--- config.mk ---
export PLATFORM = ihp-sg13g2
export DESIGN_NAME = controller_flat
export DESIGN_NICKNAME = d
export VERILOG_FILES = /design/src/rtl/controller_if.sv /design/src/rtl/controller.sv /design/src/flat_wrapper.sv
export SDC_FILE = /design/constraint.sdc
export NUM_CORES = 1
export LEC_CHECK = 0
export BUFFER_PORTS_ARGS = -buffer_cell sg13g2_buf_2
export CORE_AREA = 18 18 81 84
export DETAILED_ROUTE_END_ITERATION = 8
export DIE_AREA = 0 0 99 102
export SYNTH_ARGS = -nofsm -noshare
export SYNTH_HDL_FRONTEND = slang
export SYNTH_SLANG_ARGS = --single-unit
--- constraint.sdc ---
create_clock -name clock -period 1.8 [get_ports clock]
set_clock_uncertainty 0.05 [all_clocks]
set_input_delay 0.54 -clock clock [delete_from_list [all_inputs] [get_ports clock]]
set_output_delay 0.54 -clock clock [all_outputs]
set_load 0.02 [all_outputs]
--- src/rtl/controller_if.sv ---
// controller_out bus: everything the pipeline controller drives into the
// LC-3 datapath.
//   slave  - controller side (drives the bus)
//   master - datapath side (fetch/decode/execute/writeback/memaccess)
// Signals: stage enables, br_taken, operand bypass selects, mem_state
// (3 idle, 0 read, 1 indirect read, 2 write).
interface controller_if;
  logic       enable_updatePC;
  logic       enable_fetch;
  logic       enable_decode;
  logic       enable_execute;
  logic       enable_writeback;
  logic       br_taken;
  logic       bypass_alu_1;
  logic       bypass_alu_2;
  logic       bypass_mem_1;
  logic       bypass_mem_2;
  logic [1:0] mem_state;

  modport slave (
    output enable_updatePC, enable_fetch, enable_decode, enable_execute,
           enable_writeback, br_taken, bypass_alu_1, bypass_alu_2,
           bypass_mem_1, bypass_mem_2, mem_state
  );

  modport master (
    input  enable_updatePC, enable_fetch, enable_decode, enable_execute,
           enable_writeback, br_taken, bypass_alu_1, bypass_alu_2,
           bypass_mem_1, bypass_mem_2, mem_state
  );
endinterface

--- src/rtl/controller.sv ---
// Pipeline controller for the LC-3 datapath.
// Tracks per-stage valid bits, holds fetch off for BR_STALL cycles behind a
// fetched BR/JMP, sequences multi-cycle data-memory accesses and decodes
// RAW hazards between the decode and execute instructions.
// Ports:
//   clock, reset        - rising-edge clock, async active-high reset
//   complete_instr      - instruction memory ready
//   complete_data       - data memory access done
//   IMem_dout/IR/IR_Exec- instruction in fetch / decode / execute
//   NZP, psr            - branch condition field, current N/Z/P flags
//   ctrl                - controller_out bus (slave end)
//
// mem_state | meaning
// ----------+----------------------------------------------
// 3 IDLE    | no data access, pipeline may advance
// 0 READ    | data read (LD/LDR, or second half of LDI)
// 1 IND     | indirect pointer read (LDI/STI first half)
// 2 WRITE   | data write (ST/STR, or second half of STI)
module controller #(
  parameter int BR_STALL = 3
) (
  input  logic        clock,
  input  logic        reset,
  input  logic        complete_instr,
  input  logic        complete_data,
  input  logic [15:0] IMem_dout,
  input  logic [15:0] IR,
  input  logic [15:0] IR_Exec,
  input  logic [2:0]  NZP,
  input  logic [2:0]  psr,
  controller_if.slave ctrl
);

  localparam int CW = (BR_STALL < 1) ? 1 : $clog2(BR_STALL + 1);
  localparam logic [CW-1:0] CNT_LOAD = CW'(BR_STALL);

  localparam logic [3:0] OP_BR  = 4'b0000;
  localparam logic [3:0] OP_ADD = 4'b0001;
  localparam logic [3:0] OP_LD  = 4'b0010;
  localparam logic [3:0] OP_ST  = 4'b0011;
  localparam logic [3:0] OP_AND = 4'b0101;
  localparam logic [3:0] OP_LDR = 4'b0110;
  localparam logic [3:0] OP_STR = 4'b0111;
  localparam logic [3:0] OP_NOT = 4'b1001;
  localparam logic [3:0] OP_LDI = 4'b1010;
  localparam logic [3:0] OP_STI = 4'b1011;
  localparam logic [3:0] OP_JMP = 4'b1100;
  localparam logic [3:0] OP_LEA = 4'b1110;

  typedef enum logic [1:0] {
    MS_READ  = 2'd0,
    MS_IND   = 2'd1,
    MS_WRITE = 2'd2,
    MS_IDLE  = 2'd3
  } mem_state_t;

  mem_state_t    ms;
  logic          v_dec, v_exe, v_wb;
  logic [CW-1:0] cnt;

  logic [3:0] op_fet, op_dec, op_exe;
  logic [2:0] dst_exe;
  logic       adv, fetch_ok;
  logic       dec_alu, exe_alu_dest, br_cond;
  logic       unused_bits;

  assign op_fet  = IMem_dout[15:12];
  assign op_dec  = IR[15:12];
  assign op_exe  = IR_Exec[15:12];
  assign dst_exe = IR_Exec[11:9];

  // reset is folded in so every enable is forced low while reset is held,
  // even though complete_instr may already be high.
  assign adv      = !reset && (ms == MS_IDLE) && complete_instr;
  assign fetch_ok = adv && (cnt == '0);

  always_ff @(posedge clock or posedge reset) begin
    if (reset) begin
      ms    <= MS_IDLE;
      v_dec <= 1'b0;
      v_exe <= 1'b0;
      v_wb  <= 1'b0;
      cnt   <= '0;
    end else begin
      case (ms)
        MS_IDLE: begin
          if (adv && v_dec) begin
            case (op_dec)
              OP_LD, OP_LDR: ms <= MS_READ;
              OP_LDI, OP_STI: ms <= MS_IND;
              OP_ST, OP_STR: ms <= MS_WRITE;
              default: ms <= MS_IDLE;
            endcase
          end
        end
        // The indirect instruction has moved into execute by now.
        MS_IND: if (complete_data) ms <= (op_exe == OP_STI) ? MS_WRITE : MS_READ;
        default: if (complete_data) ms <= MS_IDLE;
      endcase

      // Valid bits and the stall counter only move on advancing edges, so a
      // data access or an instruction-memory wait freezes them.
      if (adv) begin
        v_dec <= fetch_ok;
        v_exe <= v_dec;
        v_wb  <= v_exe;
        if (fetch_ok && (op_fet == OP_BR || op_fet == OP_JMP))
          cnt <= CNT_LOAD;
        else if (cnt != '0)
          cnt <= cnt - CW'(1);
      end
    end
  end

  assign dec_alu      = (op_dec == OP_ADD) || (op_dec == OP_AND) || (op_dec == OP_NOT);
  assign exe_alu_dest = v_exe && ((op_exe == OP_ADD) || (op_exe == OP_AND) ||
                                  (op_exe == OP_NOT) || (op_exe == OP_LEA));
  assign br_cond      = ((op_exe == OP_BR) && |(NZP & psr)) || (op_exe == OP_JMP);

  assign ctrl.enable_updatePC  = fetch_ok;
  assign ctrl.enable_fetch     = fetch_ok;
  assign ctrl.enable_decode    = adv && v_dec;
  assign ctrl.enable_execute   = adv && v_exe;
  assign ctrl.enable_writeback = (adv && v_wb) || (ms == MS_READ && complete_data);
  assign ctrl.br_taken         = !reset && (ms == MS_IDLE) && v_exe && br_cond;
  assign ctrl.mem_state        = ms;

  assign ctrl.bypass_alu_1 = exe_alu_dest && dec_alu && (IR[8:6] == dst_exe);
  assign ctrl.bypass_alu_2 = exe_alu_dest && ((op_dec == OP_ADD) || (op_dec == OP_AND)) &&
                             !IR[5] && (IR[2:0] == dst_exe);
  assign ctrl.bypass_mem_1 = exe_alu_dest &&
                             ((op_dec == OP_ST) || (op_dec == OP_STR) || (op_dec == OP_STI)) &&
                             (IR[11:9] == dst_exe);
  assign ctrl.bypass_mem_2 = exe_alu_dest && ((op_dec == OP_LDR) || (op_dec == OP_STR)) &&
                             (IR[8:6] == dst_exe);

  assign unused_bits = ^{IR[4:3], IR_Exec[8:0], IMem_dout[11:0]};

endmodule

--- src/flat_wrapper.sv ---
// flat-port wrapper written by rule: the top's interface ports become plain ports
module controller_flat 
#(
  parameter int BR_STALL = 3
)
  (clock, reset, complete_instr, complete_data, IMem_dout, IR, IR_Exec, NZP, psr, ctrl_enable_updatePC, ctrl_enable_fetch, ctrl_enable_decode, ctrl_enable_execute, ctrl_enable_writeback, ctrl_br_taken, ctrl_bypass_alu_1, ctrl_bypass_alu_2, ctrl_bypass_mem_1, ctrl_bypass_mem_2, ctrl_mem_state);
  controller_if ctrl_i ();
  input  logic clock;
  input  logic reset;
  input  logic complete_instr;
  input  logic complete_data;
  input  logic [15:0] IMem_dout;
  input  logic [15:0] IR;
  input  logic [15:0] IR_Exec;
  input  logic [2:0] NZP;
  input  logic [2:0] psr;
  output wire logic [$bits(ctrl_i.enable_updatePC)-1:0] ctrl_enable_updatePC;
  output wire logic [$bits(ctrl_i.enable_fetch)-1:0] ctrl_enable_fetch;
  output wire logic [$bits(ctrl_i.enable_decode)-1:0] ctrl_enable_decode;
  output wire logic [$bits(ctrl_i.enable_execute)-1:0] ctrl_enable_execute;
  output wire logic [$bits(ctrl_i.enable_writeback)-1:0] ctrl_enable_writeback;
  output wire logic [$bits(ctrl_i.br_taken)-1:0] ctrl_br_taken;
  output wire logic [$bits(ctrl_i.bypass_alu_1)-1:0] ctrl_bypass_alu_1;
  output wire logic [$bits(ctrl_i.bypass_alu_2)-1:0] ctrl_bypass_alu_2;
  output wire logic [$bits(ctrl_i.bypass_mem_1)-1:0] ctrl_bypass_mem_1;
  output wire logic [$bits(ctrl_i.bypass_mem_2)-1:0] ctrl_bypass_mem_2;
  output wire logic [$bits(ctrl_i.mem_state)-1:0] ctrl_mem_state;
  assign ctrl_enable_updatePC = ctrl_i.enable_updatePC;
  assign ctrl_enable_fetch = ctrl_i.enable_fetch;
  assign ctrl_enable_decode = ctrl_i.enable_decode;
  assign ctrl_enable_execute = ctrl_i.enable_execute;
  assign ctrl_enable_writeback = ctrl_i.enable_writeback;
  assign ctrl_br_taken = ctrl_i.br_taken;
  assign ctrl_bypass_alu_1 = ctrl_i.bypass_alu_1;
  assign ctrl_bypass_alu_2 = ctrl_i.bypass_alu_2;
  assign ctrl_bypass_mem_1 = ctrl_i.bypass_mem_1;
  assign ctrl_bypass_mem_2 = ctrl_i.bypass_mem_2;
  assign ctrl_mem_state = ctrl_i.mem_state;
  controller #(.BR_STALL(BR_STALL)) u_core (.clock(clock), .reset(reset), .complete_instr(complete_instr), .complete_data(complete_data), .IMem_dout(IMem_dout), .IR(IR), .IR_Exec(IR_Exec), .NZP(NZP), .psr(psr), .ctrl(ctrl_i));
endmodule
==> flow_summary.ini, run 1 <==
[setup_path]
crit_buf_inv = 3
r2r_setup_slack_ns = 0.81
arrival_ns = 1.20
timing.rr.end = u_core.ctrl.mem_state[1]
worst-endpoint-required_ns = 1.21
slowest_stage = mux2_2
critPathTopFamily = buffers and inverters
slowest_delay_ns = 0.15
reg2regPathDepth = 4
critPathLaunch = IR_Exec[14]
cp-end-kind = output port
worstSetupPathType = primary input to output port
cp-start-kind = primary input
critical_path.max_fanout = 3
crit_chain = buf_16 -> nand2_2 -> mux2_2 -> nand3_1 -> buf_4 -> nor4_2 -> buf_2
r2r-start = u_core.ctrl.mem_state[1]

[synthesis]
ys_ff_latch = 7
synth_top_area_frac = 0.329
yosys-top-cells-area = dfrbpq_1 (33%), xnor2_1 (7.0%), xor2_1 (7.0%)
syn_nets = 129
synth_top_cell_by_area = dfrbpq_1
syn_avg_cell_area_sq_um = 14.7
synth_seq_area_share = 0.329
syn_inst = 71
yosys_warnings = 1
synth_cell_type_count = 28
netlist_area_sq_um = 1040

[clock_network]
clk_latency_ns = 0.15
cts_root_buf = buf_2
htreeDepth = 1
cts_tree = built
clockBufferDepth = 2
cts_inserted_buffers = 3
cts_hold_buffers = 0
cts_sinks = 7
clkTransAtPathRegs_ns = 0.04

[layout]
fillers = 274
layout_commonest_cell = buf_2
fin_cells = 129
mostFrequentLayoutCells = buf_2 (45), buf_1 (8), dfrbpq_1 (7)
drive_above_1_share = 0.481
fin_nets = 188
syn2layout_area_growth_pct = 59.8
seq_area_sq_um = 343
antenna_cells = 0
multi_input_area_sq_um = 700

[placed_design]
portBuffers = 46
place_congestion = 0.568
post-place-ws_ns = -0.105
dpl.hpwl_um = 2760
dp.cells = 122

[detailed_routing]
wire_per_inst_um = 25.1
avgViaCountPerCell = 5.22
drt_pass1_iterations = 4
vias = 674
drt-initial-drc-count = 31
ant_nets = 0
drc_errors = 0
wl_um = 3240

[sta]
tns_ns = 0
setup_viol = 0
rsz0062_at_grt = true
hold_ws_ns = 0.266
drv_fanout = 0
min_period_ns = 1.79
final-max-slew-violation-count = 0
finalHoldViolCount = 0
min_period_over_period = 0.994
max_clock_freq_mhz = 559
maxSlewHeadroom = 0.925
tightest_slew_ns = 0.189
setup_ws_ns = 0.0105

[global_route]
antenna_found_initial = 0
grt_pass1_wl_um = 5000
grt_max_degree = 8
grt_pass1_vias = 747
grt.total_usage = 0.0467
overflow = 0

[power_and_ir_drop]
p_per_area_nw_per_um2 = 382
p_total_mw = 0.637
irDropWorstVdd_v = 0.00324
leakagePower_nw = 154

[die]
row_count = 17
dieArea_sq_um = 10100
die_h_um = 102
start_util = 0.260
die_w_um = 99
core_sq_um = 4010
io_pins = 70
taps = 0

[hold_path]
min_path_type = flop to flop
hold_depth = 2
hold_start = u_core.cnt[0]
holdPathEnd = u_core.cnt[0]

[job]
cap_violations = 0

[status]
status = finished, final reports clean
==> worst reg2reg max path, stage delays in order, from the launching register on <==
cell,delay (ns)
dfrbpq_1,0.23
nor3_2,0.16
and2_2,0.18
nand4_1,0.14
a22oi_1,0.11
==> through the flow <==
stage	area (sq um)	util
final	1670	0.416
after global routing	1670	0.416
after CTS	1600	0.400
after detailed placement	1510	0.376
after global placement	1510	0.376
after floorplan	1050	-
==> flip-flops by register name, indices dropped and copies added, names as in the netlist <==
signal,count
u_core.cnt,2
u_core.v_exe,1
u_core.v_dec,1
u_core.ctrl.mem_state,2
u_core.v_wb,1
==> cell families after synthesis <==
group                     share of synthesized area
muxes                                        0.0365
xor gates and xnor gates                      0.139
AOI/OAI and AO/OA                             0.106
and+or+nand+nor                               0.362
buffers and inverters                        0.0278
DFF                                           0.329
==> metal layers <==
metal,part of all wire,global-route usage,wire [um]
Metal2,0.64,0.133,2080
Metal5,0,0,0
Metal3,0.35,0.0613,1140
Metal4,0.0025,0,8
==> final cells by class <==
cell class                 count  area share
clock buffer                   3      0.0163
timing repair buffer          55       0.342
sequential                     7       0.206
clock inverter                 1     0.00326
inverter                       4      0.0131
multi-input combinational     59       0.420
==> where the power goes <==
part | switching (mW) | internal [mW]
logic | 0.104 | 0.118
registers | 0.0420 | 0.303
clock network | 0.0344 | 0.0345
total | 0.181 | 0.456
==> synth_stat cells <==
library cell / instances
nor2_1: 3
or3_1: 1
inv_1: 4
nand3_1: 6
a22oi_1: 2
nand2_2: 1
and2_1: 4
and2_2: 1
or4_1: 1
nor3_2: 2
nand2b_2: 1
nand2_1: 3
a21o_1: 3
xnor2_1: 5
nor4_1: 1
a221oi_1: 1
xor2_1: 5
dfrbpq_1: 7
nor4_2: 1
nor2b_1: 6
buf_1: 1
o21ai_1: 2
mux2_1: 1
nor3_1: 2
mux2_2: 1
nand2b_1: 1
nand4_1: 3
a21oi_1: 2
==> what timing repair did <==
item,4_1_cts,5_1_grt
setup endpoints to repair,3,4
gates resized for setup,4,5
setup buffers,2,1
pin swaps,3,3
==> how the worst max path moves through the flow <==
stage / to / cells past startpoint
final: ctrl_bypass_alu_2 / 7
after global routing: ctrl_bypass_alu_2 / 7
after CTS: ctrl_bypass_alu_2 / 7
after detailed placement: ctrl_bypass_alu_2 / 6
after global placement: ctrl_bypass_alu_2 / 6
after floorplan: ctrl_bypass_mem_1 / 4
No activity file was read; power rests on OpenSTA's default activity.
==> run 2, diff against run 1 <==
--- a/config.mk
+++ b/config.mk
@@ -9,6 +9,7 @@
 export CORE_AREA = 18 18 81 84
 export DETAILED_ROUTE_END_ITERATION = 8
 export DIE_AREA = 0 0 99 102
+export MAX_ROUTING_LAYER = Metal4
 export SYNTH_ARGS = -nofsm -noshare
 export SYNTH_HDL_FRONTEND = slang
 export SYNTH_SLANG_ARGS = --single-unit
==> run 2 against run 1 <==
  * Die area unchanged
  * Core utilization unchanged
  * First-iteration DRC count down 16%
  * Sequential share of layout area unchanged
  * Final area unchanged
  * Hold slack got worse by 0.00061 ns
  * Sequential cell count unchanged
  * Global-route usage rose by 1.8 points
  * Critical path depth unchanged
  * Routed wire length is 0.49% higher
  * Maximum frequency shrank 0.12%
  * Largest power group unchanged
  * Highest routed layer unchanged
==> flow_summary.ini, run 2 (synthesis results as in run 1) <==
[hold_path]
min_path_type = flop to flop

[clock_network]
cts_tree = built
clkTransAtPathRegs_ns = 0.04
htreeDepth = 1
cts_hold_buffers = 0
clk_latency_ns = 0.15
cts_root_buf = buf_2
clockBufferDepth = 2
cts_inserted_buffers = 3
cts_sinks = 7

[layout]
mostFrequentLayoutCells = buf_2 (45), buf_1 (8), dfrbpq_1 (7)
fin_nets = 188
final_area_sq_um = 1670
drive_above_1_share = 0.481
layout_commonest_cell = buf_2
antenna_cells = 0
syn2layout_area_growth_pct = 59.8
utilization = 0.416

[placed_design]
dpl.hpwl_um = 2760
post-place-ws_ns = -0.105
placed_cell_area_sq_um = 1510
place_congestion = 0.712
portBuffers = 46

[setup_path]
worst-endpoint-required_ns = 1.21
cp-end-kind = output port
arrival_ns = 1.20
worstSetupPathType = primary input to output port
critical_path.max_fanout = 3
slowest_stage = mux2_2
crit_buf_inv = 3
crit_chain = buf_16 -> nand2_2 -> mux2_2 -> nand3_1 -> buf_4 -> nor4_2 -> buf_2
critPathTopFamily = buffers and inverters
slowest_delay_ns = 0.15
cp-start-kind = primary input

[global_route]
antenna_found_initial = 0
grt_pass1_wl_um = 5010
overflow = 0
grt_pass1_vias = 759
grt.total_usage = 0.0649
grt_max_degree = 8

[die]
dieArea_sq_um = 10100
row_count = 17
taps = 0
io_pins = 70
core_sq_um = 4010
die_h_um = 102
start_util = 0.260
die_w_um = 99

[sta]
drv_fanout = 0
maxSlewHeadroom = 0.925
tns_ns = 0
setup_viol = 0
rsz0062_at_grt = true
tightest_slew_ns = 0.187
max_clock_freq_mhz = 558
min_period_over_period = 0.995
finalHoldViolCount = 0
setup_ws_ns = 0.00840
min_period_ns = 1.79
final-max-slew-violation-count = 0

[power_and_ir_drop]
p_per_area_nw_per_um2 = 383
p_total_mw = 0.638
leakagePower_nw = 154
irDropWorstVdd_v = 0.00324

[detailed_routing]
wl_um = 3250
vias = 678
wire_per_inst_um = 25.2
drt_pass1_iterations = 4
ant_nets = 0
avgViaCountPerCell = 5.26
drt-initial-drc-count = 26
drc_errors = 0

[job]
cap_violations = 0

[status]
status = finished, final reports clean
[run 2: cell counts in the layout (fill, tap and decap cells not counted)]
Identical to the previous run, type by type.
[run 2: layout make-up]
cell class              count  area [sq um]
multi-input cells          59           700
clock inverters             1          5.44
repair buffers             55           570
clock buffers               3          27.2
fillers                   274          2340
inverters                   4          21.8
flip-flops and latches      7           343
[run 2: worst paths after layout]
check | start | depth (start not counted) | slack [ns] | end
max in group asynchronous | reset | 2 | 0.97 | u_core.cnt[0]
max | IR_Exec[14] | 7 | 0.008 | ctrl_bypass_alu_2
min reg2reg | u_core.cnt[0] | 2 | 0.27 | u_core.cnt[0]
min in group asynchronous | reset | 2 | 0.70 | u_core.ctrl.mem_state[1]
max reg2reg | u_core.ctrl.mem_state[1] | 4 | 0.82 | u_core.ctrl.mem_state[1]
min | u_core.cnt[0] | 2 | 0.27 | u_core.cnt[0]
[run 2: through the flow]
step / hold slack, ns / instances
global placement: 0.243 / 122
global route: 0.280 / 129
CTS: 0.265 / 128
detailed placement: 0.255 / 122
finish: 0.266 / 129
floorplan: 0.230 / 71
[run 2: per-layer routing]
| metal | up-vias | GRT usage | wire, um |
|---|---|---|---|
| Metal1 | 371 | - | - |
| Metal2 | 300 | 0.134 | 2080 |
| Metal3 | 7 | 0.0613 | 1150 |
| Metal4 | 0 | 0 | 24 |
| Metal5 | - | - | 0 |
[run 2: tightest hold or removal path, delay by kind of cell (launching register included)]
kind | cells | cell delay (ns)
AOI/OAI and AO/OA | 1 | 0.04
DFF | 1 | 0.20
and+or+nand+nor | 1 | 0.04
[run 2: where the power goes]
part / switching (mW) / total (mW) / internal, mW
Sequential: 0.0418 / 0.345 / 0.303
Clock: 0.0354 / 0.0701 / 0.0345
Combinational: 0.105 / 0.223 / 0.118
Total: 0.182 / 0.638 / 0.456
[run 2: what timing repair did]
action | in CTS | in global routing
setup buffers | 2 | 1
pin swaps | 3 | 3
resized for setup | 4 | 5
setup endpoints to repair | 3 | 4
==> run 3, diff against run 2 <==
--- a/config.mk
+++ b/config.mk
@@ -10,6 +10,7 @@
 export DETAILED_ROUTE_END_ITERATION = 8
 export DIE_AREA = 0 0 99 102
 export MAX_ROUTING_LAYER = Metal4
+export REMOVE_ABC_BUFFERS = 1
 export SYNTH_ARGS = -nofsm -noshare
 export SYNTH_HDL_FRONTEND = slang
 export SYNTH_SLANG_ARGS = --single-unit
==> run 3 against run 2 <==
  * The run now ends with negative setup slack unresolved
  * Hold slack better by 0.0029 ns
  * Final cell count stayed put
  * Sequential power hardly changed
  * Routed wire length is 8.0% lower
  * Largest cell class unchanged
==> flow_summary.ini, run 3 (synthesis results as in run 1) <==
[status]
status = complete, but fails checks
violations = negative setup slack

[detailed_routing]
ant_nets = 0
wire_per_inst_um = 23.2
drc_errors = 0
vias = 638
wl_metal3_um = 1330
highest_layer = Metal4
wl_metal2_um = 1650
avgViaCountPerCell = 4.95
drt_pass1_iterations = 4
drt-initial-drc-count = 31
wl_metal4_um = 12
wl_um = 2990

[setup_path]
critical_path.max_fanout = 3
worstSetupPathType = primary input to output port
r2r_setup_slack_ns = 0.82
timing.rr.end = u_core.ctrl.mem_state[1]
slowest_delay_ns = 0.13
worst-endpoint-required_ns = 1.21
r2r-start = u_core.ctrl.mem_state[0]
slowest_stage = nand3_1
cp-end-kind = output port
cp-start-kind = primary input
arrival_ns = 1.27
crit_chain = buf_16 -> nor2b_2 -> mux2_2 -> nand3_1 -> buf_1 -> nor4_2 -> buf_2
reg2regPathDepth = 4

[clock_network]
cts_tree = built
clkTransAtPathRegs_ns = 0.04
clk_latency_ns = 0.15
cts_inserted_buffers = 3
htreeDepth = 1
cts_root_buf = buf_2
cts_sinks = 7
clockBufferDepth = 2

[sta]
max_clock_freq_mhz = 538
tightest_slew_ns = 0.187
setup_ws_ns = -0.0588
rsz0062_at_grt = true
min_period_ns = 1.86
min_period_over_period = 1.03
tns_ns = -0.109
drv_fanout = 0
final-max-slew-violation-count = 0
maxSlewHeadroom = 0.925
setup_viol = 3
finalHoldViolCount = 0

[placed_design]
dpl.hpwl_um = 2620
place_congestion = 0.708
portBuffers = 46

[global_route]
antenna_found_initial = 0
grt_max_degree = 8
overflow = 0
grt.total_usage = 0.0567
grt_pass1_vias = 688
grt_pass1_wl_um = 4490

[die]
die_h_um = 102
dieArea_sq_um = 10100
io_pins = 70
core_sq_um = 4010
taps = 0
start_util = 0.260
die_w_um = 99
row_count = 17

[layout]
fin_nets = 188
antenna_cells = 0
mostFrequentLayoutCells = buf_2 (45), buf_1 (9), dfrbpq_1 (7)
fillers = 261
drive_above_1_share = 0.473
syn2layout_area_growth_pct = 61.2
layout_commonest_cell = buf_2

[power_and_ir_drop]
irDropWorstVdd_v = 0.000721
p_total_mw = 0.632
p_per_area_nw_per_um2 = 376
leakagePower_nw = 156

[hold_path]
holdPathEnd = u_core.v_wb
hold_start = u_core.v_wb
hold_depth = 1
min_path_type = flop to flop

[job]
cap_violations = 0
[run 3: layout make-up]
cell class / instances / area (sq um) / share of cell area
clock buffer: 3 / 27.2 / 0.0162
clock inverter: 1 / 5.44 / 0.00324
inverter: 4 / 21.8 / 0.0129
multi-input combinational: 59 / 700 / 0.416
sequential: 7 / 343 / 0.204
timing repair buffer: 55 / 584 / 0.347
[run 3: report_power, final]
group | internal [mW] | switching [mW]
Clock | 0.0345 | 0.0345
Sequential | 0.303 | 0.0416
Combinational | 0.119 | 0.0996
[run 3: routing by layer]
| metal | up-vias | track usage |
|---|---|---|
| Metal1 | 370 | - |
| Metal2 | 264 | 0.0997 |
| Metal3 | 4 | 0.0676 |
| Metal4 | 0 | 0 |
| Metal5 | - | - |
[run 3: worst max-delay path by stage]
stage | endpoint | slack, ns | from | depth (start not counted)
floorplan | ctrl_bypass_alu_1 | -0.001 | IR_Exec[15] | 4
global route | ctrl_bypass_alu_1 | -0.1 | IR_Exec[12] | 7
CTS | ctrl_bypass_mem_1 | -0.06 | IR_Exec[13] | 7
finish | ctrl_bypass_alu_1 | -0.06 | IR_Exec[13] | 7
detailed placement | ctrl_bypass_mem_1 | -0.13 | IR_Exec[13] | 7
global placement | ctrl_bypass_mem_1 | -0.09 | IR_Exec[15] | 7
[run 3: metrics by stage]
stage | util | worst slack, ns | hold slack, ns | area (sq um) | cells
final | 0.419 | -0.0588 | 0.269 | 1680 | 129
after global routing | 0.419 | -0.0981 | 0.281 | 1680 | 129
after CTS | 0.407 | -0.0635 | 0.271 | 1630 | 127
after detailed placement | 0.375 | -0.132 | 0.256 | 1500 | 123
after global placement | 0.375 | -0.0883 | 0.243 | 1500 | 123
after floorplan | - | -0.00110 | 0.230 | 1040 | 70
[run 3: what timing repair did]
item | 4_1_cts | 5_1_grt
setup buffers | 0 | 2
hold buffers | 0 | 0
endpoints found under the setup margin | 4 | 4
pin swaps | 4 | 1
gates resized for setup | 9 | 2
[run 3: critical path: cells and delay by family]
family | cells | cell delay [ns]
muxes | 1 | 0.12
and+or+nand+nor | 3 | 0.32
buffers and inverters | 3 | 0.29
